## config.mk

```make
export PLATFORM = ihp-sg13g2
export DESIGN_NAME = light_pattern_sequencer
export DESIGN_NICKNAME = d
export VERILOG_FILES = /design/src/rtl/light_bar_pkg.sv /design/src/rtl/light_pattern_sequencer_step_prescaler.sv /design/src/rtl/light_pattern_sequencer.sv
export SDC_FILE = /design/constraint.sdc
export NUM_CORES = 1
export LEC_CHECK = 0
export ABC_AREA = 1
export CORE_MARGIN = 24
export CORE_UTILIZATION = 50
export DETAILED_ROUTE_END_ITERATION = 8
export DONT_BUFFER_PORTS = 1
export PLACE_DENSITY = 0.68
export SKIP_CTS_REPAIR_TIMING = 1
export SLEW_MARGIN = 20
export SYNTH_ARGS = -nofsm -noshare
export SYNTH_HDL_FRONTEND = slang
export SYNTH_HIERARCHICAL = 1
export SYNTH_SLANG_ARGS = --single-unit
```

## constraint.sdc

```tcl
create_clock -name clock -period 2.75 [get_ports clock]
set_clock_uncertainty 0.2 [all_clocks]
set_input_delay 0.275 -clock clock [delete_from_list [all_inputs] [get_ports clock]]
set_output_delay 0.275 -clock clock [all_outputs]
set_load 0.05 [all_outputs]
```

## src/rtl/light_bar_pkg.sv

```systemverilog
// rtl/light_bar_pkg.sv - mode encodings, default pattern table and idle frames for the LED bar
package light_bar_pkg;

  localparam logic [1:0] MODE_LOOP     = 2'b00;
  localparam logic [1:0] MODE_PINGPONG = 2'b01;
  localparam logic [1:0] MODE_ONESHOT  = 2'b10;
  localparam logic [1:0] MODE_HOLD     = 2'b11;

  typedef enum logic {
    DIR_UP   = 1'b0,
    DIR_DOWN = 1'b1
  } dir_e;

  localparam int DEFAULT_DEPTH = 8;

  localparam logic [7:0] DEFAULT_GREEN [0:7] = '{
    8'b11001111, 8'b01100000, 8'b00111111, 8'b11001111,
    8'b01010101, 8'b10101010, 8'b11001100, 8'b00110011
  };

  localparam logic [7:0] DEFAULT_RED [0:7] = '{
    8'b11110011, 8'b00001100, 8'b11111100, 8'b11110011,
    8'b10101010, 8'b01010101, 8'b00110011, 8'b11001100
  };

  localparam logic [7:0] IDLE_GREEN_FRAME = 8'b10010101;
  localparam logic [7:0] IDLE_RED_FRAME   = 8'b10101001;

  // Index width for a table of n entries; never narrower than one bit.
  function automatic int idx_width(input int n);
    return (n <= 1) ? 1 : $clog2(n);
  endfunction

endpackage

```

## src/rtl/light_pattern_sequencer_step_prescaler.sv

```systemverilog
// rtl/light_pattern_sequencer_step_prescaler.sv - free-running step prescaler with count enable and sync clear
module step_prescaler #(
  parameter int TICKS = 25000000,
  localparam int CNT_W = (TICKS > 1) ? $clog2(TICKS) : 1
) (
  input  logic clock,
  input  logic clear,
  input  logic cnt_en,
  output logic tick
);

  localparam logic [CNT_W-1:0] LAST = CNT_W'(TICKS - 1);

  logic [CNT_W-1:0] cnt_q;
  logic [CNT_W-1:0] cnt_d;

  assign tick = cnt_en && (cnt_q == LAST);

  // With cnt_en low the count is simply held, so a paused step resumes where it left off.
  always_comb begin
    cnt_d = cnt_q;
    if (cnt_en) begin
      cnt_d = tick ? '0 : cnt_q + 1'b1;
    end
  end

  always_ff @(posedge clock) begin
    if (clear) begin
      cnt_q <= '0;
    end else begin
      cnt_q <= cnt_d;
    end
  end

endmodule

```

## src/rtl/light_pattern_sequencer.sv

```systemverilog
// rtl/light_pattern_sequencer.sv - two-colour LED bar pattern sequencer with writable table and four play modes
module light_pattern_sequencer
  import light_bar_pkg::*;
#(
  parameter int WIDTH        = 8,
  parameter int NUM_PATTERNS = 8,
  parameter int STEP_TICKS   = 25000000,
  parameter logic [WIDTH-1:0] IDLE_GREEN = WIDTH'(IDLE_GREEN_FRAME),
  parameter logic [WIDTH-1:0] IDLE_RED   = WIDTH'(IDLE_RED_FRAME),
  localparam int IDX_W = idx_width(NUM_PATTERNS)
) (
  input  logic             clock,
  input  logic             reset,
  input  logic             enable,
  input  logic [1:0]       mode,
  input  logic [IDX_W-1:0] length,
  input  logic             wr_en,
  input  logic [IDX_W-1:0] wr_addr,
  input  logic [WIDTH-1:0] wr_green,
  input  logic [WIDTH-1:0] wr_red,
  output logic [WIDTH-1:0] greenLight,
  output logic [WIDTH-1:0] redLight,
  output logic [IDX_W-1:0] disp_index,
  output logic             step,
  output logic             done
);

  localparam logic [IDX_W-1:0] LAST_IDX  = IDX_W'(NUM_PATTERNS - 1);
  localparam logic [IDX_W:0]   DEPTH_EXT = (IDX_W + 1)'(NUM_PATTERNS);
  localparam logic [IDX_W-1:0] IDX_ONE   = IDX_W'(1);

  logic [WIDTH-1:0] green_tbl_q [NUM_PATTERNS];
  logic [WIDTH-1:0] green_tbl_d [NUM_PATTERNS];
  logic [WIDTH-1:0] red_tbl_q   [NUM_PATTERNS];
  logic [WIDTH-1:0] red_tbl_d   [NUM_PATTERNS];

  logic [WIDTH-1:0] green_q, green_d;
  logic [WIDTH-1:0] red_q, red_d;
  logic [IDX_W-1:0] disp_q, disp_d;
  logic [IDX_W-1:0] ptr_q, ptr_d;
  dir_e             dir_q, dir_d;
  logic             step_q, step_d;
  logic             done_q, done_d;
  logic [1:0]       mode_q, mode_d;

  logic             tick;
  logic             cnt_en;
  logic             cnt_clr;
  logic [IDX_W-1:0] len_c;
  logic [IDX_W-1:0] cur_idx;
  logic [IDX_W-1:0] nxt_idx;
  dir_e             cur_dir;
  dir_e             nxt_dir;

  assign cnt_en  = enable && (mode != MODE_HOLD) && !done_q;
  assign cnt_clr = reset || !enable;

  step_prescaler #(
    .TICKS(STEP_TICKS)
  ) u_prescaler (
    .clock  (clock),
    .clear  (cnt_clr),
    .cnt_en (cnt_en),
    .tick   (tick)
  );

  // Writes land in the _q table one edge later, so a same-cycle tick reads the old frame.
  always_comb begin
    for (int i = 0; i < NUM_PATTERNS; i++) begin
      green_tbl_d[i] = green_tbl_q[i];
      red_tbl_d[i]   = red_tbl_q[i];
    end
    if (wr_en && ({1'b0, wr_addr} < DEPTH_EXT)) begin
      green_tbl_d[wr_addr] = wr_green;
      red_tbl_d[wr_addr]   = wr_red;
    end
  end

  // Pointer selection: a pointer left beyond a shortened sequence restarts at entry 0 going up.
  always_comb begin
    len_c   = ({1'b0, length} >= DEPTH_EXT) ? LAST_IDX : length;
    cur_idx = ptr_q;
    cur_dir = dir_q;
    if (ptr_q > len_c) begin
      cur_idx = '0;
      cur_dir = DIR_UP;
    end
    nxt_idx = cur_idx;
    nxt_dir = cur_dir;
    if (mode == MODE_PINGPONG) begin
      if (len_c == '0) begin
        nxt_idx = '0;
        nxt_dir = DIR_UP;
      end else if (cur_dir == DIR_UP) begin
        if (cur_idx == len_c) begin
          nxt_idx = len_c - IDX_ONE;
          nxt_dir = DIR_DOWN;
        end else begin
          nxt_idx = cur_idx + IDX_ONE;
        end
      end else begin
        if (cur_idx == '0) begin
          nxt_idx = IDX_ONE;
          nxt_dir = DIR_UP;
        end else begin
          nxt_idx = cur_idx - IDX_ONE;
        end
      end
    end else begin
      nxt_idx = (cur_idx == len_c) ? '0 : cur_idx + IDX_ONE;
    end
  end

  always_comb begin
    green_d = green_q;
    red_d   = red_q;
    disp_d  = disp_q;
    ptr_d   = ptr_q;
    dir_d   = dir_q;
    step_d  = 1'b0;
    done_d  = done_q;
    mode_d  = mode;
    if (!enable) begin
      green_d = IDLE_GREEN;
      red_d   = IDLE_RED;
      disp_d  = '0;
      ptr_d   = '0;
      dir_d   = DIR_UP;
      done_d  = 1'b0;
    end else begin
      if (tick) begin
        green_d = green_tbl_q[cur_idx];
        red_d   = red_tbl_q[cur_idx];
        disp_d  = cur_idx;
        ptr_d   = nxt_idx;
        dir_d   = nxt_dir;
        step_d  = 1'b1;
        if ((mode == MODE_ONESHOT) && (cur_idx == len_c)) begin
          done_d = 1'b1;
        end
      end
      if (mode != mode_q) begin
        done_d = 1'b0;
      end
    end
  end

  always_ff @(posedge clock) begin
    if (reset) begin
      green_q <= IDLE_GREEN;
      red_q   <= IDLE_RED;
      disp_q  <= '0;
      ptr_q   <= '0;
      dir_q   <= DIR_UP;
      step_q  <= 1'b0;
      done_q  <= 1'b0;
      mode_q  <= MODE_LOOP;
      for (int i = 0; i < NUM_PATTERNS; i++) begin
        green_tbl_q[i] <= WIDTH'(DEFAULT_GREEN[i % DEFAULT_DEPTH]);
        red_tbl_q[i]   <= WIDTH'(DEFAULT_RED[i % DEFAULT_DEPTH]);
      end
    end else begin
      green_q     <= green_d;
      red_q       <= red_d;
      disp_q      <= disp_d;
      ptr_q       <= ptr_d;
      dir_q       <= dir_d;
      step_q      <= step_d;
      done_q      <= done_d;
      mode_q      <= mode_d;
      green_tbl_q <= green_tbl_d;
      red_tbl_q   <= red_tbl_d;
    end
  end

  assign greenLight = green_q;
  assign redLight   = red_q;
  assign disp_index = disp_q;
  assign step       = step_q;
  assign done       = done_q;

endmodule

```

==> results of run 1 <==
## cells in the mapped netlist
| cell type | n | area [um^2] |
|---|---|---|
| a21o_1 | 32 | 406 |
| nor2_1 | 50 | 363 |
| buf_2 | 7 | 63.5 |
| xor2_1 | 2 | 29.0 |
| xnor2_1 | 3 | 43.5 |
| inv_4 | 1 | 10.9 |
| nand2_1 | 82 | 595 |
| and2_1 | 1 | 9.07 |
| a21oi_1 | 143 | 1300 |
| nor2b_1 | 8 | 72.6 |
| o21ai_1 | 148 | 1340 |
| a21oi_2 | 4 | 58.1 |
| nand3b_1 | 3 | 38.1 |
| nand4_1 | 6 | 65.3 |
| and3_1 | 1 | 12.7 |
| nor3_2 | 3 | 49.0 |
| inv_1 | 97 | 528 |
| nor4_1 | 2 | 21.8 |
| nor2b_2 | 1 | 12.7 |
| inv_2 | 4 | 29.0 |
| buf_4 | 5 | 72.6 |
| nor3_1 | 17 | 154 |
| a22oi_1 | 50 | 542 |
| buf_16 | 1 | 45.4 |
| nand3_1 | 52 | 472 |
| tiehi | 2 | 14.5 |
| a221oi_1 | 1 | 14.5 |
| nand2b_1 | 1 | 9.07 |
| nor2_2 | 6 | 65.3 |
| nand2_2 | 12 | 131 |
| buf_1 | 45 | 327 |
| dfrbpq_1 | 180 | 8820 |
| buf_8 | 7 | 165 |
## cells by family (layout without fill, tap and decap cells)
family                 Yosys count  count (layout)  share of synthesized area [%]
AO/OA/AOI/OAI                  378             378                           23.1
AND/OR/NAND/NOR                245             245                           13.0
flip-flops                     180             180                           55.5
buffers and inverters          167             276                           7.82
XOR/XNOR                         5               5                          0.457
other                            2             180                         0.0914
## power groups by stage
| stage | clock network (mW) | logic, mW | registers (mW) |
|---|---|---|---|
| floorplan | 0 | 0.136 | 3.52 |
| global placement | 0 | 0.167 | 3.52 |
| detailed placement | 0 | 0.171 | 3.52 |
| CTS | 2.61 | 0.172 | 3.50 |
| global route | 2.72 | 0.245 | 3.50 |
| finish | 2.59 | 0.217 | 3.50 |
## sequential cells by signal, summed over array words and instances, names as in the netlist
| name | cells |
|---|---|
| ptr_q | 3 |
| green_tbl_q | 64 |
| dir_q | 1 |
| redLight | 8 |
| mode_q | 2 |
| u_prescaler/cnt_q | 25 |
| done | 1 |
| greenLight | 8 |
| red_tbl_q | 64 |
| disp_index | 3 |
| step | 1 |
## final cells by class
type                       count  area [um^2]  area share [%]
clock buffer                  49         1500            7.84
tie                          180         1310            6.81
inverter                     102          568            2.96
clock inverter                12         65.3           0.341
sequential                   180         8820            46.0
timing repair buffer         113         1110            5.80
multi-input combinational    628         5810            30.3
## worst max-delay path, cell delays in order, from the launching register on
cell and delay [ps]:
dfrbpq_1 290, inv_1 80, nand2_1 60, a21oi_1 60
buf_1 180, nand2_1 80, nand3b_1 100, nor2_1 90
nand2_2 100, inv_1 80, inv_1 90, nor3_1 130
nand2_1 80, a21oi_1 80, dlygate4sd3_1 380
## per-layer routing
layer   vias to the layer above  GRT usage, %
Metal1                     3880             -
Metal2                     3444          19.1
Metal3                      124          13.3
Metal4                        0         0.162
Metal5                        -             0
## worst paths after layout
kind / to / slack, ps / depth (start not counted)
worst max-delay path: done / 560 / 14
worst min-delay path: red_tbl_q[27] / -8 / 3
worst max register to register: done / 560 / 14
worst min register to register: u_prescaler/cnt_q[19] / 90 / 2
## cells in the final DEF, fill, tap and decap left out, drive strengths merged
master | Yosys | routed
and2 | 1 | 1
a22oi | 50 | 50
nand2 | 94 | 94
and3 | 1 | 1
dlygate4sd3 | 0 | 28
a21o | 32 | 32
xor2 | 2 | 2
a221oi | 1 | 1
a21oi | 147 | 147
nor2 | 56 | 56
inv | 102 | 114
nand3b | 3 | 3
nand2b | 1 | 1
xnor2 | 3 | 3
nand3 | 52 | 52
buf | 65 | 134
nand4 | 6 | 6
dfrbpq | 180 | 180
nor4 | 2 | 2
tiehi | 2 | 180
nor3 | 20 | 20
nor2b | 9 | 9
o21ai | 148 | 148
## metrics by stage
stage / hold slack, ps / area, um^2 / setup WS [ps] / power, mW / util (%)
after detailed placement: 79.4 / 17100 / 604 / 3.70 / 55.3
after global routing: 1.63 / 19200 / 365 / 6.47 / 61.9
final: -7.89 / 19200 / 557 / 6.30 / 61.9
after floorplan: 64.4 / 17200 / 1050 / 3.65 / -
after global placement: 82.3 / 17100 / 648 / 3.69 / 55.3
after CTS: -228 / 18700 / 573 / 6.28 / 60.3
==> impl_metrics.csv, run 1 <==
group,metric,value,unit
finish,nNetsFinal,1282,
floorplanning,start_util,51.3,%
hold_path,hold_start,"wr_addr[1]",
routing,vias,7448,
clock_tree,htree_levels,5,
routing,wl_per_cell,24.5,um
place,dp_cells,1174,
global_route,grt_pass1_wl,48200,um
pwr,p_leak,845,nW
pwr,power_frac_comb,3.5,%
routing,drtIter0Drc,430,
sta,rsz0062_at_grt,"false",
finish,antenna_cells,0,
pwr,internal_power,5.29,mW
floorplanning,die_h,226,um
synth,yosysSeqAreaShare,55.5,%
routing,drt-vias-per-instance,5.89,
routing,drc_errors,0,
sta,period_minus_slack,2190,ps
clock_tree,clock_latency,380,ps
floorplanning,ios,49,
clock_tree,cts_made_buffers,49,
critical_path,start_kind,"register",
synth,synth_cell_types,33,
sta,fmax,456,MHz
critical_path,critPathKind,"reg2reg",
critical_path,critical_path_peak_fanout,8,
clock_tree,clock_path_buffers,3,
synth,syn_area_per_cell,16.3,um^2
pwr,ir_drop,10.4,mV
global_route,groute.usage.overall,7.98,%
clock_tree,cts_root_buf,"buf_8",
critical_path,timing.rr.start,"done",
synth,syn-cell-area,15900,um^2
routing,drt-metal2-wl,15900,um
floorplanning,die-area,51200,um^2
finish,stdcell_count,1264,
pwr,p_clk_share,41.0,%
routing,top_layer,"Metal4",
global_route,grt_pass1_vias,7427,
sta,slew_headroom,84.7,%
routing,firstDrtPassIters,4,
global_route,grt_max_degree,45,
global_route,antenna_found_initial,0,
finish,fillers,1596,
sta,holdWs,-7.89,ps
routing,routed_wl,31000,um
floorplanning,rows,46,
sta,finalSetupViolCount,0,
critical_path,end_kind,"register",
pwr,pwr_density_cell,328,nW/um^2
critical_path,startpoint,"done",
run,drv_cap,0,
sta,finalHoldViolations,1,
place,gp_congestion,0.502,
pwr,swShare,16.1,%
pwr,net-switching-power,1.01,mW
finish,drive_gt1_share,6.41,%
critical_path,critPathArrivalTime,2250,ps
floorplanning,coreArea,31000,um^2
outcome,outcome,"finished, violations left",
finish,syn_to_final_growth,20.8,%
clock_tree,cts_tree,"built",
clock_tree,clkTransAtPathRegs,30,ps
routing,antenna_left,0,
sta,drv_fanout,2,
routing,wl_metal4,762,um
pwr,pwr-share-seq,55.5,%
critical_path,cp.required,2810,ps
synth,synthCells,977,
hold_path,hold_class,"in2reg",
synth,synth_seq_cells,180,
floorplanning,die_x,226,um
sta,setup_tns,0,ps
place,hpwl,23100,um
outcome,violations,"negative hold slack, max-fanout violations",
floorplanning,tapCellCount,0,
synth,ys.warnings.count,4,
sta,tightestPinTransition,384,ps
sta,slew_violations,0,
clock_tree,clock-sinks,180,
global_route,overflow,0,
sta,period_share,79.7,%
place,io_buffer_count,0,
routing,metal3_wirelength,14300,um
Note: power is estimated with default switching activity, not from simulation.
==> run 2, diff against run 1 <==
==> constraint.sdc (replaced) <==
create_clock -name clock -period 2.2 [get_ports clock]
set_clock_uncertainty 0.2 [all_clocks]
set_input_delay 0.22 -clock clock [delete_from_list [all_inputs] [get_ports clock]]
set_output_delay 0.22 -clock clock [all_outputs]
set_load 0.05 [all_outputs]
==> run 2 against run 1 <==
The flow finishes with violations (max-fanout violations). Core utilization grew 1.0 points. Combinational power grew 32%. Register-to-register slack lost 350 ps. Critical path depth shrank 1. Critical path type unchanged. Critical endpoint unchanged.
==> impl_metrics.csv, run 2 (synthesis gave the netlist of run 1 again) <==
group,metric,value,unit
floorplanning,die_x,226,um
floorplanning,die_h,226,um
floorplanning,rows,46,
pwr,pwr_density_cell,404,nW/um^2
finish,fillers,1597,
critical_path,critPathArrivalTime,2040,ps
global_route,antenna_found_initial,0,
critical_path,timing.rr.start,"done",
clock_tree,htree_levels,5,
place,place_ws,376,ps
critical_path,end_kind,"register",
critical_path,start_kind,"register",
outcome,outcome,"finished, violations left",
routing,drtIter0Drc,316,
clock_tree,clkTransAtPathRegs,30,ps
finish,drive_gt1_share,7.22,%
sta,rsz0062_at_grt,"false",
clock_tree,clock-sinks,180,
critical_path,regToRegSetupSlack,210,ps
sta,slew_headroom,80.6,%
finish,final_cell_mix,"180 x dfrbpq_1, 180 x tiehi, 148 x o21ai_1",
routing,drc_errors,0,
routing,routed_wl,31500,um
global_route,grt_pass1_vias,7548,
finish,reg_top3,"green_tbl_q (64), red_tbl_q (64), u_prescaler/cnt_q (25)",
global_route,grt_pass1_wl,48400,um
sta,finalHoldViolations,0,
routing,drt-vias-per-instance,5.81,
place,gp_congestion,0.500,
finish,antenna_cells,0,
global_route,groute.usage.overall,8.00,%
sta,drv_fanout,2,
floorplanning,ios,49,
critical_path,cp.required,2250,ps
sta,finalSetupViolCount,0,
sta,fin_ws,211,ps
pwr,p_leak,827,nW
clock_tree,cts_root_buf,"buf_8",
routing,vias,7483,
clock_tree,cts_made_buffers,49,
sta,fmax,503,MHz
routing,firstDrtPassIters,4,
critical_path,startpoint,"done",
finish,nNetsFinal,1306,
floorplanning,coreArea,31000,um^2
critical_path,critPathKind,"reg2reg",
sta,period_share,90.4,%
global_route,overflow,0,
sta,tightestPinTransition,486,ps
floorplanning,tapCellCount,0,
floorplanning,die-area,51200,um^2
place,io_buffer_count,0,
routing,antenna_left,0,
clock_tree,clock_latency,370,ps
sta,setup_tns,0,ps
sta,period_minus_slack,1990,ps
critical_path,critPathCapture,"done",
hold_path,hold_class,"in2reg",
outcome,violations,"max-fanout violations",
run,drv_cap,0,
critical_path,critical_path_peak_fanout,8,
pwr,total_power,7.88,mW
sta,slew_violations,0,
place,hpwl,22700,um
clock_tree,clock_path_buffers,3,
routing,wl_per_cell,24.5,um
clock_tree,cts_tree,"built",
finish,syn_to_final_growth,22.7,%
critical_path,r2r-end,"done",
pwr,ir_drop,9.77,mV
global_route,grt_max_degree,45,
critical_path,rr_worst_depth,13,
floorplanning,start_util,51.3,%
run 2: cell types whose count changed in the layout (fill, tap and decap cells not counted):
cell	previous run	this run
buf_2	0	11
buf_4	0	1
dlygate4sd3_1	28	40
run 2: power by group:
group | internal (mW) | switching (mW)
Combinational | 0.102 | 0.184
Sequential | 4.34 | 0.0282
Clock | 2.17 | 1.05
run 2: final cells by class:
type                       count  area, um^2  area share [%]
multi-input combinational    628        5810            29.8
clock buffer                  49        1500            7.72
sequential                   180        8820            45.2
inverter                     102         568            2.91
timing repair buffer         137        1420            7.30
tie                          180        1310            6.70
clock inverter                12        65.3           0.335
run 2: per-stage QoR:
step | util [%] | hold WS [ps] | instances | instance area, um^2
floorplan | - | 64.4 | 1155 | 17200
global placement | 55.6 | 79.2 | 1186 | 17200
detailed placement | 55.6 | 87.0 | 1186 | 17200
CTS | 60.7 | -276 | 1247 | 18800
global route | 62.9 | 23.6 | 1288 | 19500
finish | 62.9 | 16.9 | 1288 | 19500
run 2: critical path, cell delays in order (launching register included):
cell           delay (ps)
dfrbpq_1              170
inv_1                  40
nand2_1                50
a21oi_1               100
nand2_1                70
nand3b_1              100
nor2_1                 90
nand2_2                90
inv_1                 120
inv_1                 160
nor3_1                150
nand2_1                80
a21oi_1                70
dlygate4sd3_1         370
run 2: metal layers:
metal / global-route usage, % / up-vias / wire [um]
Metal1: - / 3945 / -
Metal2: 19.4 / 3404 / 16700
Metal3: 13.2 / 132 / 14100
Metal4: 0 / 2 / 707
Metal5: 0 / - / 8
run 2: how the worst min path moves through the flow:
stage                          startpoint               endpoint  slack (ps)  cells after the start
floorplan           u_prescaler/cnt_q[19]  u_prescaler/cnt_q[19]          60                      2
global placement    u_prescaler/cnt_q[19]  u_prescaler/cnt_q[19]          80                      2
detailed placement  u_prescaler/cnt_q[19]  u_prescaler/cnt_q[19]          90                      2
CTS                               mode[1]              mode_q[1]        -280                      2
global route                   wr_addr[0]           red_tbl_q[3]          20                      3
finish                         wr_addr[0]           red_tbl_q[3]          20                      3
==> run 3, diff against run 2 <==
==> constraint.sdc (replaced) <==
create_clock -name clock -period 2.21 [get_ports clock]
set_clock_uncertainty 0.2 [all_clocks]
set_input_delay 0.221 -clock clock [delete_from_list [all_inputs] [get_ports clock]]
set_output_delay 0.221 -clock clock [all_outputs]
set_load 0.05 [all_outputs]
==> run 3 against run 2 <==
The run ends with negative hold slack, max-fanout violations unresolved. Clock power hardly changed. Worst setup slack improved by 46 ps. Critical path depth fell by 5. Final cell count unchanged. Routed wire length up 0.21%. Sequential power about the same. Combinational power about the same.
==> impl_metrics.csv, run 3 (synthesis gave the netlist of run 1 again) <==
group,metric,value,unit
global_route,overflow,0,
pwr,pwr-share-seq,55.4,%
sta,setup_tns,0,ps
finish,nNetsFinal,1306,
pwr,p_leak,823,nW
critical_path,cp.required,2240,ps
finish,syn_to_final_growth,22.9,%
pwr,swShare,16.1,%
sta,period_minus_slack,1950,ps
clock_tree,clkTransAtPathRegs,30,ps
outcome,outcome,"finished, violations left",
routing,antenna_left,0,
place,io_buffer_count,0,
global_route,grt_max_degree,45,
critical_path,regToRegSetupSlack,390,ps
routing,drtIter0Drc,342,
sta,fmax,512,MHz
floorplanning,die-area,51200,um^2
clock_tree,cts_root_buf,"buf_8",
floorplanning,ios,49,
sta,holdWs,-13.6,ps
floorplanning,rows,46,
place,hpwl,22900,um
critical_path,end_kind,"register",
outcome,violations,"negative hold slack, max-fanout violations",
pwr,pwr_density_cell,402,nW/um^2
finish,reg_top3,"green_tbl_q (64), red_tbl_q (64), u_prescaler/cnt_q (25)",
clock_tree,htree_levels,5,
routing,routed_wl,31600,um
hold_path,hold_class,"in2reg",
floorplanning,coreArea,31000,um^2
clock_tree,cts_made_buffers,49,
pwr,ir_drop,8.90,mV
routing,drt-metal2-wl,16600,um
finish,final_cell_mix,"180 x dfrbpq_1, 180 x tiehi, 148 x o21ai_1",
critical_path,path_delay_family,"buffers and inverters",
pwr,net-switching-power,1.26,mW
clock_tree,clock_latency,370,ps
floorplanning,die_x,226,um
floorplanning,die_h,226,um
pwr,power_frac_comb,3.6,%
pwr,total_power,7.85,mW
floorplanning,tapCellCount,0,
finish,stdcell_count,1288,
global_route,antenna_found_initial,0,
clock_tree,clock-sinks,180,
critical_path,critPathArrivalTime,1980,ps
routing,firstDrtPassIters,4,
critical_path,crit_buf_inv,4,
critical_path,cp_slowest_stage_delay,400,ps
routing,wl_per_cell,24.5,um
sta,finalSetupViolCount,0,
critical_path,critPathKind,"in2reg",
finish,final_core_util,63.0,%
sta,slew_headroom,78.8,%
sta,drv_fanout,2,
routing,drt-vias-per-instance,5.77,
routing,vias,7428,
global_route,grt_pass1_vias,7529,
global_route,grt_pass1_wl,48200,um
sta,tightestPinTransition,530,ps
floorplanning,start_util,51.3,%
finish,antenna_cells,0,
sta,period_share,88.4,%
sta,finalHoldViolations,2,
critical_path,crit_slowest_cell,"dlygate4sd3_1",
place,dp_cells,1186,
critical_path,critPathMostFrequentCell,"dlygate4sd3_1",
critical_path,start_kind,"input pin",
pwr,internal_power,6.59,mW
clock_tree,clock_path_buffers,3,
clock_tree,cts_tree,"built",
sta,rsz0062_at_grt,"false",
critical_path,critical_path_peak_fanout,8,
routing,top_layer,"Metal4",
routing,metal3_wirelength,14400,um
routing,drc_errors,0,
place,gp_congestion,0.504,
global_route,groute.usage.overall,8.03,%
finish,drive_gt1_share,7.30,%
place,place_ws,404,ps
sta,slew_violations,0,
run,drv_cap,0,
critical_path,critical_path.cell_chain,"dlygate4sd3_1, nor2b_1, inv_1, nor2_1, buf_1, a21oi_1, dlygate4sd3_1, o21ai_1",
routing,wl_metal4,660,um
sta,fin_ws,257,ps
pwr,p_clk_share,41.0,%
-- run 3: cell count changes in the layout (fill, tap and decap cells not counted) --
cell   change
buf_1      -1
buf_4      -1
buf_8      +2
-- run 3: cell type report --
class / count / area [um^2]
Sequential cell: 180 / 8820
Tie cell: 180 / 1310
Multi-Input combinational cell: 628 / 5810
Inverter: 102 / 568
Timing Repair Buffer: 137 / 1450
Clock inverter: 12 / 65.3
Fill cell: 1608 / 11400
Clock buffer: 49 / 1500
-- run 3: final timing paths --
check | startpoint | end | depth (start not counted)
setup / recovery | wr_addr[0] | red_tbl_q[13] | 8
hold / removal | wr_addr[1] | green_tbl_q[7] | 3
setup reg to reg | done | redLight[6] | 12
hold reg to reg | u_prescaler/cnt_q[19] | u_prescaler/cnt_q[19] | 2
-- run 3: metrics by stage --
stage	area [um^2]	hold slack [ps]
2_1_floorplan	17200	64.4
3_5_place_dp	17200	83.8
5_1_grt	19500	0.741
4_1_cts	18800	-270
3_3_place_gp	17200	82.1
6_report	19500	-13.6
-- run 3: power groups by stage --
stage	clock, mW	sequential [mW]	combinational, mW
3_3_place_gp	0	4.38	0.209
4_1_cts	3.25	4.35	0.214
5_1_grt	3.40	4.35	0.322
2_1_floorplan	0	4.37	0.169
3_5_place_dp	0	4.39	0.212
6_report	3.22	4.35	0.286
-- run 3: layer usage --
layer,up-vias,global-route usage [%]
Metal2,3371,19.1
Metal3,124,13.5
Metal1,3933,-
Metal5,-,0
Metal4,0,0.111
-- run 3: worst min-delay path: stages --
cell	delay (ps)
nand2_1	40
nor2_1	120
a21oi_1	110
